## config.mk

```make
export PLATFORM = ihp-sg13g2
export DESIGN_NAME = demux_1to4_stream
export DESIGN_NICKNAME = d
export VERILOG_FILES = /design/src/rtl/demux_1to4_stream.sv
export SDC_FILE = /design/constraint.sdc
export NUM_CORES = 1
export LEC_CHECK = 0
export ABC_AREA = 1
export ABC_CLOCK_PERIOD_IN_PS = 2800
export BUFFER_PORTS_ARGS = -buffer_cell sg13g2_buf_4
export CAP_MARGIN = 25
export CORE_ASPECT_RATIO = 0.7
export CORE_MARGIN = 20
export CORE_UTILIZATION = 57
export DETAILED_ROUTE_END_ITERATION = 16
export GPL_TIMING_DRIVEN = 0
export PLACE_DENSITY = 0.88
export SLEW_MARGIN = 0
export SYNTH_ARGS = -nofsm -noshare
export SYNTH_HDL_FRONTEND = slang
export SYNTH_SLANG_ARGS = --single-unit
```

## constraint.sdc

```tcl
create_clock -name clock -period 2.8 [get_ports clock]
set_input_delay 0.42 -clock clock [delete_from_list [all_inputs] [get_ports clock]]
set_output_delay 0.42 -clock clock [all_outputs]
set_load 0.005 [all_outputs]
```

## src/rtl/demux_1to4_stream.sv

```systemverilog
// rtl/demux_1to4_stream.sv - registered 1-to-4 valid/ready stream demux with broadcast
module demux_1to4_stream (
  input  logic        clock,
  input  logic        reset,
  input  logic        in_valid,
  output logic        in_ready,
  input  logic [31:0] in_data,
  input  logic [1:0]  in_dest,
  input  logic        in_bcast,
  output logic [3:0]  out_valid,
  input  logic [3:0]  out_ready,
  output logic [31:0] out_data0,
  output logic [31:0] out_data1,
  output logic [31:0] out_data2,
  output logic [31:0] out_data3,
  output logic [15:0] accept_count
);

  typedef enum logic {
    EMPTY = 1'b0,
    FULL  = 1'b1
  } chan_state_e;

  chan_state_e state_q [4];
  chan_state_e state_d [4];
  logic [31:0] data_q  [4];
  logic [31:0] data_d  [4];
  logic [15:0] count_q;
  logic [15:0] count_d;

  logic [3:0] free;
  logic [3:0] load;
  logic       accept;

  // Handshake: a channel is free when empty or draining this cycle; broadcast needs all four
  always_comb begin
    free = '0;
    for (int i = 0; i < 4; i++) begin
      free[i] = (state_q[i] == EMPTY) | out_ready[i];
    end
    if (reset) begin
      in_ready = 1'b0;
    end else if (in_bcast) begin
      in_ready = &free;
    end else begin
      in_ready = free[in_dest];
    end
    accept = in_valid & in_ready;
  end

  // Next state per channel: load wins over drain so a drain+load keeps the channel full
  always_comb begin
    load = '0;
    for (int i = 0; i < 4; i++) begin
      load[i]    = accept & (in_bcast | (in_dest == 2'(i)));
      state_d[i] = state_q[i];
      data_d[i]  = data_q[i];
      case (state_q[i])
        EMPTY: begin
          if (load[i]) begin
            state_d[i] = FULL;
          end
        end
        FULL: begin
          if (out_ready[i] && !load[i]) begin
            state_d[i] = EMPTY;
          end
        end
        default: state_d[i] = EMPTY;
      endcase
      if (load[i]) begin
        data_d[i] = in_data;
      end
    end
    count_d = count_q + {15'd0, accept};
  end

  // State registers; reset discards held words and clears the accept counter
  always_ff @(posedge clock) begin
    if (reset) begin
      for (int i = 0; i < 4; i++) begin
        state_q[i] <= EMPTY;
        data_q[i]  <= 32'h0;
      end
      count_q <= 16'h0;
    end else begin
      for (int i = 0; i < 4; i++) begin
        state_q[i] <= state_d[i];
        data_q[i]  <= data_d[i];
      end
      count_q <= count_d;
    end
  end

  // Registered outputs straight from channel state
  always_comb begin
    out_valid = '0;
    for (int i = 0; i < 4; i++) begin
      out_valid[i] = (state_q[i] == FULL);
    end
  end

  assign out_data0    = data_q[0];
  assign out_data1    = data_q[1];
  assign out_data2    = data_q[2];
  assign out_data3    = data_q[3];
  assign accept_count = count_q;

endmodule

```

==> results.cfg, run 1 <==
[global_routing]
grt_pass1_wl_um = 49290
antenna_found_initial = 0
grt_overflow = 0
track_usage_pct = 13.03
grt_pass1_vias = 6263
grt_max_degree = 17

[clock_network]
cts.sinks = 148
cts.clk_slew.worst_paths_ns = 0.03
clk_latency_ns = 0.37
cts_max_path_buffers = 3
h-tree-depth = 5
cts_hold_buf = 0
cts_root_buffer = buf_8
postCtsSetupBuffers = 0
cts_tree = built
cts_resized = 0
cts-buffers-inserted = 49

[routing]
num_vias = 6174
drtAntennaViolNets = 0
vias_per_cell = 5.464
drt-wirelength-per-cell_um = 28.98
dr.first_iter.drc_count = 406
wl_um = 32750
drc_errors = 0
dr.pass1.iters = 5

[power_and_ir_drop]
vdd_drop_max_mv = 3.674
intPower_mw = 4.918
p_leak_nw = 300.5
powerDensity_nw_per_um2 = 346.1
swShare_pct = 17.72
power_mw = 5.977
p_clk_share_pct = 41.3
pwr-share-comb_pct = 7.5
p_seq_share_pct = 51.2
p_switching_mw = 1.059

[worst_hold_path]
holdPathStages = 2
worstHoldPathType = in -> reg
min_to = accept_count[0]$_SDFF_PP0_
min-delay-start = reset

[logic_synthesis]
synth_common_cells = 148 x dfrbpq_1, 146 x inv_1, 132 x a21oi_1
synth.area.mux_share_pct = 0
avgSynthCellArea_um2 = 16.79
synth_ff_type = dfrbpq_1
yosysTopAreaCellShare_pct = 62.66
yosysTopAreaCell = dfrbpq_1
yosys.area_share.xor_xnor_pct = 0
synth_compound_area_share_pct = 20.76
synthCells = 689
synth.most_common_cell = dfrbpq_1
syn-cell-area_um2 = 11570
synth_comb_area_leader = compound AO/OA/AOI/OAI gates
synth_area_leaders = dfrbpq_1 63%, a21oi_1 10%, o21ai_1 10%
yosys_warnings = 1
synth_seq_area_share_pct = 62.66
synth_cell_type_count = 22
yosys_register_bits = 148
synth-simple-area-share_pct = 5.865

[floorplan]
fp.dieW_um = 210.3
start_util_pct = 60.05
io_pins = 191
die_area_um2 = 33480
die_y_um = 159.2
taps = 0
core_region_area_um2 = 19270
rows = 30

[critical_path]
start_kind = register
ff2ff_path_depth = 14
rrSetupSlack_ns = 0.74
worstReg2RegEnd = accept_count[15]$_SDFF_PP0_
cp_max_fo = 5
cp-end-kind = register
worstPathCellList = nand2_2 -> nand2_2 -> nor2_2 -> nor2_2 -> nor2_2 -> nand4_1 -> nor3_2 -> nand4_1 -> nor3_2 -> nand4_1 -> nor3_2 -> nand3_1 -> nand2b_2 -> nor2b_2
cp.buffers_inverters = 0
r2r_start = state_q[0]$_SDFF_PP0_
cp_top_family = simple AND/OR/NAND/NOR gates
cp.required_ns = 3.05
slowest_stage = nand4_1
worst_ep_arrival_time_ns = 2.31
max_stage_delay_ns = 0.22
criticalPathCategory = reg -> reg

[timing]
fmax_ghz = 0.4852
worst_pin_slew_ns = 0.2584
fin_crit_ns = 2.061
rsz0062_at_grt = no
drv_fanout = 1
clock_skew_ns = 0.008925
period_share_pct = 73.61
relSlewSlack_pct = 89.70
slew_violations = 0
fin_tns_setup_ns = 0
hold_viol_final = 0
setup_viol = 0

[final_layout]
fin_nets = 1162
post-route-util_pct = 89.62
area_growth_pct = 49.26
drive_gt1_share_pct = 23.45
diodes = 0

[run_status]
status = finished, violations left
violations = fanout limit

[job]
maxCapViolations = 0

[placed_design]
gp_congestion = 0.5613
port_buffers = 189
place.detailed.hpwl_um = 24040
power groups by stage:
stage               logic [mW]  clock network [mW]  registers [mW]
global placement         0.396                   0            3.07
CTS                      0.439                2.46            3.06
finish                   0.446                2.47            3.06
floorplan                0.153                   0            3.07
detailed placement       0.427                   0            3.08
global route             0.488                2.56            3.07
layout make-up:
class | instances | area [µm²]
buffer | 50 | 379.2
fill | 549 | 1999
timing repair buffer | 233 | 3063
clock buffer | 49 | 1504
multi-input combinational | 338 | 3081
tie | 148 | 1074
clock inverter | 12 | 65.32
sequential | 148 | 7250
inverter | 152 | 852.8
cells in the final DEF, fill, tap and decap left out:
master	count
buf_4	189
inv_1	158
dfrbpq_1	148
tiehi	148
a21oi_1	132
o21ai_1	130
buf_1	93
buf_8	34
nor2_1	22
buf_16	16
nor3_1	13
nand2_2	10
nand2_1	10
nor2_2	5
inv_2	4
nand4_1	4
nand3_1	3
nor3_2	3
and2_1	2
a21o_1	2
inv_8	1
inv_4	1
nand2b_2	1
nor2b_2	1
logic make-up after synthesis:
kind of cell / after synthesis
AO/OA/AOI/OAI: 264
flip-flops: 148
other: 1
buffers and inverters: 202
AND/OR/NAND/NOR: 74
worst register-to-register path, stage delays in order (launching register included):
cell,delay [ns]
dfrbpq_1,0.19
nand2_2,0.07
nand2_2,0.06
nor2_2,0.06
nor2_2,0.04
nor2_2,0.06
nand4_1,0.19
nor3_2,0.18
nand4_1,0.22
nor3_2,0.17
nand4_1,0.21
nor3_2,0.19
nand3_1,0.17
nand2b_2,0.05
nor2b_2,0.10
routing by layer:
layer	routed length, µm	global-route usage [%]	up-vias
Metal5	45	0	-
Metal4	1520	0.3550	6
Metal3	14640	20.71	269
Metal2	16540	32.44	2842
Metal1	-	-	3057
registers in the layout, summed over array words and instances, names as in the netlist:
register      count
data_q          128
accept_count     16
state_q           4
worst max path at each step:
| stage | from | endpoint | depth (start not counted) |
|---|---|---|---|
| finish | state_q[0]$_SDFF_PP0_ | accept_count[15]$_SDFF_PP0_ | 14 |
| global route | state_q[2]$_SDFF_PP0_ | accept_count[15]$_SDFF_PP0_ | 14 |
| CTS | state_q[2]$_SDFF_PP0_ | accept_count[15]$_SDFF_PP0_ | 14 |
| detailed placement | out_ready[2] | accept_count[15]$_SDFF_PP0_ | 16 |
| global placement | out_ready[2] | accept_count[15]$_SDFF_PP0_ | 16 |
| floorplan | out_ready[1] | accept_count[15]$_SDFF_PP0_ | 15 |
metrics by stage:
stage	setup WS, ns	hold WS [ns]	area [µm²]	std cells
2_1_floorplan	0.8398	0.2732	12640	836
3_3_place_gp	0.5291	0.2781	15380	1025
3_5_place_dp	0.4668	0.2796	15700	1069
4_1_cts	0.7482	0.1646	17270	1130
5_1_grt	0.4912	0.1612	17270	1130
6_report	0.7389	0.1722	17270	1130
(Power assumes the default switching activity.)
==> run 2, diff against run 1 <==
ABC_CLOCK_PERIOD_IN_PS = 1830   (was 2800)
CORE_UTILIZATION = 48   (was 57)
PLACE_DENSITY = 0.79   (was 0.88)
clock period = 1.83 ns   (was 2.8 ns; I/O delays follow)
==> run 2 against run 1 <==
The run ends with fanout limit, setup timing unresolved. Utilization decreased by 13 points. Count of clock-buffer cells in the layout unchanged. Design area increased by 2.1%. First-iteration DRC count decreased by 35%. Non-clock buffer count increased by 35. Wire length decreased by 6.6%. Clock power increased by 52%. Maximum frequency increased by 9.7%. Sequential power increased by 53%.
==> results.cfg, run 2 (synthesis results as in run 1) <==
[run_status]
status = finished, violations left
violations = fanout limit, setup timing

[placed_design]
gp_congestion = 0.5505
dp.cells = 1069
port_buffers = 189
place_ws_ns = -0.3867
place.detailed.hpwl_um = 24380

[power_and_ir_drop]
p_leak_nw = 489.4
powerDensity_nw_per_um2 = 515.9
vdd_drop_max_mv = 10.77
power_mw = 9.096

[global_routing]
grt_max_degree = 17
antenna_found_initial = 0
grt_pass1_wl_um = 45550
grt_pass1_vias = 6056
track_usage_pct = 10.63
grt_overflow = 0

[critical_path]
max_stage_delay_ns = 0.19
crit_top_cell = buf_1
worstPathCellList = nand2_2 -> buf_1 -> buf_1 -> buf_1 -> buf_1 -> buf_1 -> buf_1 -> buf_1 -> buf_1 -> buf_1 -> buf_1 -> buf_1 -> buf_1 -> buf_1 -> buf_1 -> buf_1 -> buf_1 -> buf_1 -> buf_1 -> buf_1 -> buf_1 -> buf_1 -> a21oi_1
worst_ep_arrival_time_ns = 2.11
criticalPathCategory = reg -> reg
cp_max_fo = 3
cp.required_ns = 2.07
cp-end-kind = register
start_kind = register
slowest_stage = dfrbpq_2

[final_layout]
layout_commonest_cell = buf_4
area_growth_pct = 52.38
diodes = 0
largest_reg_flops = 128
instances_no_fill = 1165
drive_gt1_share_pct = 25.15
fin_nets = 1197
final_cell_mix = 199 x buf_4, 158 x inv_1, 148 x tiehi
top_register = data_q

[timing]
fmax_ghz = 0.5323
worst_pin_slew_ns = 0.2363
rsz0062_at_grt = yes
slew_violations = 0
setup_viol = 1
clock_skew_ns = 0.007371
timing.final.ws_setup_ns = -0.04864
drv_fanout = 1
hold_viol_final = 0
fin_crit_ns = 1.879
relSlewSlack_pct = 90.57
period_share_pct = 102.7

[worst_hold_path]
worstHoldPathType = in -> reg

[routing]
num_vias = 5816
dr.first_iter.drc_count = 264
dr.pass1.iters = 4
drtAntennaViolNets = 0
drt-wirelength-per-cell_um = 26.26
vias_per_cell = 4.992
wl_um = 30590
drc_errors = 0

[floorplan]
io_pins = 191
fp.dieW_um = 225.6
die_area_um2 = 38320
core_region_area_um2 = 23110
taps = 0
die_y_um = 169.9
start_util_pct = 50.06
rows = 33

[clock_network]
cts.sinks = 148
cts_max_path_buffers = 3
cts_tree = built
h-tree-depth = 5
cts_root_buffer = buf_8
cts-buffers-inserted = 49
cts.clk_slew.worst_paths_ns = 0.03
clk_latency_ns = 0.37
cts_hold_buf = 0

[job]
maxCapViolations = 0
[run 2: changes by cell type in the layout (fill, tap and decap cells not counted), moves of 3 or more]
cell,change
buf_4,+10
dfrbpq_1,-3
dfrbpq_2,+3
buf_2,+13
buf_1,+12
[run 2: layout make-up]
cell class              count  area, µm²
tie cells                 148       1074
fillers                  1007       5481
inverters                 152      852.8
clock buffers              49       1504
plain buffers              49      377.4
flip-flops and latches    148       7256
clock inverters            12      65.32
multi-input cells         338       3086
repair buffers            269       3415
[run 2: layer usage]
metal / up-vias / track usage, % / wire length [µm] / share of wire (%)
Metal5: - / 0 / 0 / 0
Metal4: 0 / 0.4078 / 988 / 3.2
Metal3: 120 / 17.60 / 14290 / 47
Metal2: 2570 / 25.48 / 15310 / 50
Metal1: 3126 / - / - / -
[run 2: worst paths after layout]
| path | startpoint | to | slack, ns | cells after the start |
|---|---|---|---|---|
| max | state_q[2]$_SDFF_PP0_ | state_q[2]$_SDFF_PP0_ | -0.05 | 23 |
| min | reset | accept_count[0]$_SDFF_PP0_ | 0.03 | 2 |
| max reg2reg | state_q[2]$_SDFF_PP0_ | state_q[2]$_SDFF_PP0_ | -0.05 | 23 |
| min reg2reg | data_q[0][13]$_SDFFE_PP0P_ | data_q[0][13]$_SDFFE_PP0P_ | 0.29 | 2 |
[run 2: through the flow]
step	TNS, ns	utilization, %	hold WS (ns)	area, µm²
2_1_floorplan	0	-	0.2732	12640
5_1_grt	-0.6039	76.28	0.01421	17630
4_1_cts	-0.001390	75.13	0.01644	17360
3_5_place_dp	-10.58	67.93	0.2806	15700
3_3_place_gp	-0.8273	66.55	0.2779	15380
6_report	-0.04864	76.28	0.02870	17630
[run 2: power breakdown]
part | switching [mW] | internal, mW
clock network | 1.14 | 2.61
logic | 0.354 | 0.317
registers | 0.0651 | 4.61
total | 1.56 | 7.54
[run 2: worst max-delay path: cells and delay by family (launching register included)]
family | cells | cell delay (ns)
flip-flops | 1 | 0.19
buffers and inverters | 21 | 1.43
AO/OA/AOI/OAI | 1 | 0.07
AND/OR/NAND/NOR | 1 | 0.07
[run 2: timing repair]
item,in CTS,in global routing
endpoints found under the setup margin,56,102
setup buffers,10,33
pin swaps,9,10
gates resized for setup,11,24
==> run 3, diff against run 2 <==
ABC_AREA = unset   (was 1)
PLACE_DENSITY = 0.78   (was 0.79)
==> run 3 against run 2 <==
The flow finishes with violations (fanout limit). Die area increased by 3.5%. Combinational power rose by 26%. Register-to-register slack improved by 0.20 ns. Maximum frequency up 8.7%.
==> results.cfg, run 3 <==
[critical_path]
worstPathCellList = nand2b_1 -> mux2_1 -> a221oi_1 -> buf_2 -> buf_8 -> buf_8 -> buf_8 -> buf_8 -> nor3_2 -> buf_4
start_kind = register
startpoint = state_q[1]$_SDFF_PP0_
cp_top_family = buffers and inverters
slowest_stage = dfrbpq_1
crit_top_cell = buf_8
max_stage_delay_ns = 0.18
cp.required_ns = 1.56
worst_ep_arrival_time_ns = 1.45
r2r_start = state_q[1]$_SDFF_PP0_
criticalPathCategory = reg -> out
cp-end-kind = output pin
cp_max_fo = 8
cp.buffers_inverters = 6

[power_and_ir_drop]
intPower_mw = 7.661
swShare_pct = 17.42
pwr-share-comb_pct = 9.1
powerDensity_nw_per_um2 = 517.0
p_seq_share_pct = 50.3
p_clk_share_pct = 40.6
p_switching_mw = 1.617
p_leak_nw = 547.7
vdd_drop_max_mv = 8.902

[final_layout]
fin_area_um2 = 17940
ff_latch_area_um2 = 7252
diodes = 0
fin_nets = 1126
layout_commonest_cell = nand2_1
multi_input_area_um2 = 4097
top_register = data_q
drive_gt1_share_pct = 26.42
largest_reg_flops = 128
nFillCells = 1084
final_cell_mix = 199 x nand2_1, 195 x buf_4, 148 x tiehi
instances_no_fill = 1094
area_growth_pct = 48.45

[run_status]
violations = fanout limit
status = finished, violations left

[logic_synthesis]
synthCells = 650
synth_common_cells = 199 x nand2_1, 148 x dfrbpq_1, 101 x a21oi_1
syn-cell-area_um2 = 12090
yosys_register_bits = 148
avgSynthCellArea_um2 = 18.60
yosysTopAreaCellShare_pct = 59.98
synth.most_common_cell = nand2_1
synth_area_leaders = dfrbpq_1 60%, nand2_1 12%, a21oi_1 7.6%
synth_cell_type_count = 27
synth_seq_area_share_pct = 59.98
yosys_warnings = 1
yosysTopAreaCell = dfrbpq_1
synth_ff_type = dfrbpq_1

[clock_network]
cts.clk_slew.worst_paths_ns = 0.03
cts_tree = built
cts_root_buffer = buf_8
cts_max_path_buffers = 3
cts-buffers-inserted = 49
h-tree-depth = 5
clk_latency_ns = 0.37
cts.sinks = 148

[timing]
relSlewSlack_pct = 88.90
fin_crit_ns = 1.728
rsz0062_at_grt = yes
period_share_pct = 94.42
setup_viol = 0
worst_pin_slew_ns = 0.2783
drv_fanout = 1
fmax_ghz = 0.5788
slew_violations = 0
hold_viol_final = 0
clock_skew_ns = 0.005703

[placed_design]
gp_congestion = 0.5619
port_buffers = 189
dp.cells = 1027
place_area_um2 = 16200
place.detailed.hpwl_um = 24280

[routing]
wl_um = 30780
vias_per_cell = 5.038
drtAntennaViolNets = 0
drc_errors = 0
num_vias = 5512
dr.pass1.iters = 4
drt-wirelength-per-cell_um = 28.13
dr.first_iter.drc_count = 244

[global_routing]
grt_max_degree = 17
grt_overflow = 0
track_usage_pct = 10.41
antenna_found_initial = 0
grt_pass1_wl_um = 45750
grt_pass1_vias = 6073

[floorplan]
start_util_pct = 49.73
taps = 0
fp.dieW_um = 229.7
io_pins = 191
die_area_um2 = 39680
core_region_area_um2 = 24310
rows = 34
die_y_um = 172.8

[worst_hold_path]
worstHoldPathType = in -> reg
min-delay-start = in_data[0]

[job]
maxCapViolations = 0
## run 3: cell types whose count changed in the layout (fill, tap and decap cells not counted), sizes merged, moves of 4 or more
cell	previous run	this run
nor4	0	10
or3	0	4
o21ai	130	2
mux2	0	33
a21oi	132	101
nor2b	1	32
buf	367	338
xnor2	0	16
nor2	27	18
nand2	20	199
inv	164	20
nor3	16	10
## run 3: layer usage
layer | vias to the layer above | routed length (µm) | global-route usage [%]
Metal5 | - | 7 | 0
Metal3 | 64 | 14870 | 18.10
Metal1 | 2978 | - | -
Metal4 | 4 | 345 | 0.1362
Metal2 | 2466 | 15550 | 24.08
## run 3: cell type report
cell class / count / area share [%]
Multi-Input combinational cell: 440 / 22.83
Clock inverter: 12 / 0.3640
Timing Repair Buffer: 236 / 17.74
Tie cell: 148 / 5.986
Inverter: 8 / 0.2427
Clock buffer: 49 / 8.382
Sequential cell: 148 / 40.41
Buffer: 53 / 4.044
## run 3: repair_timing
action	in CTS	in global routing
resized for setup	8	16
endpoints found under the setup margin	6	58
pin swaps	0	3
setup buffers	3	3
hold buffers	0	0
## run 3: worst paths after layout
kind                                             endpoint  slack (ns)  cells after the start
worst max-delay path                             in_ready        0.10                     10
worst min-delay path            data_q[0][0]$_SDFFE_PP0P_        0.09                      3
worst max register to register  data_q[0][9]$_SDFFE_PP0P_        0.15                     11
worst min register to register  data_q[1][6]$_SDFFE_PP0P_        0.30                      2
## run 3: worst min-delay path, stage by stage
cell     delay (ns)
buf_4          0.06
nand2_1        0.03
a21oi_1        0.05
## run 3: cell families after synthesis
group | count (synthesis) | synth area share [%]
AOI/OAI and AO/OA | 105 | 7.956
DFF | 148 | 59.98
other | 1 | 0.06004
muxes | 33 | 4.953
and+or+nand+nor | 286 | 19.00
buffers and inverters | 61 | 6.124
xor gates and xnor gates | 16 | 1.921
## run 3: per-stage QoR
stage	utilization [%]	total power, mW	worst slack, ns	TNS [ns]	hold slack (ns)
5_1_grt	73.83	9.538	-0.01526	-0.01526	0.06920
6_report	73.83	9.278	0.1022	0	0.08952
4_1_cts	73.31	9.274	0.003758	0	0.04699
2_1_floorplan	-	5.069	0.4704	0	0.2853
3_3_place_gp	65.41	5.470	0.2071	0	0.2883
3_5_place_dp	66.63	5.517	-0.2033	-7.541	0.2911
## run 3: power by group through the flow
stage	combinational, mW	clock (mW)	sequential (mW)
after floorplan	0.381	0	4.69
after global placement	0.773	0	4.70
after detailed placement	0.814	0	4.70
after CTS	0.826	3.78	4.67
after global routing	0.924	3.94	4.68
final	0.846	3.76	4.67
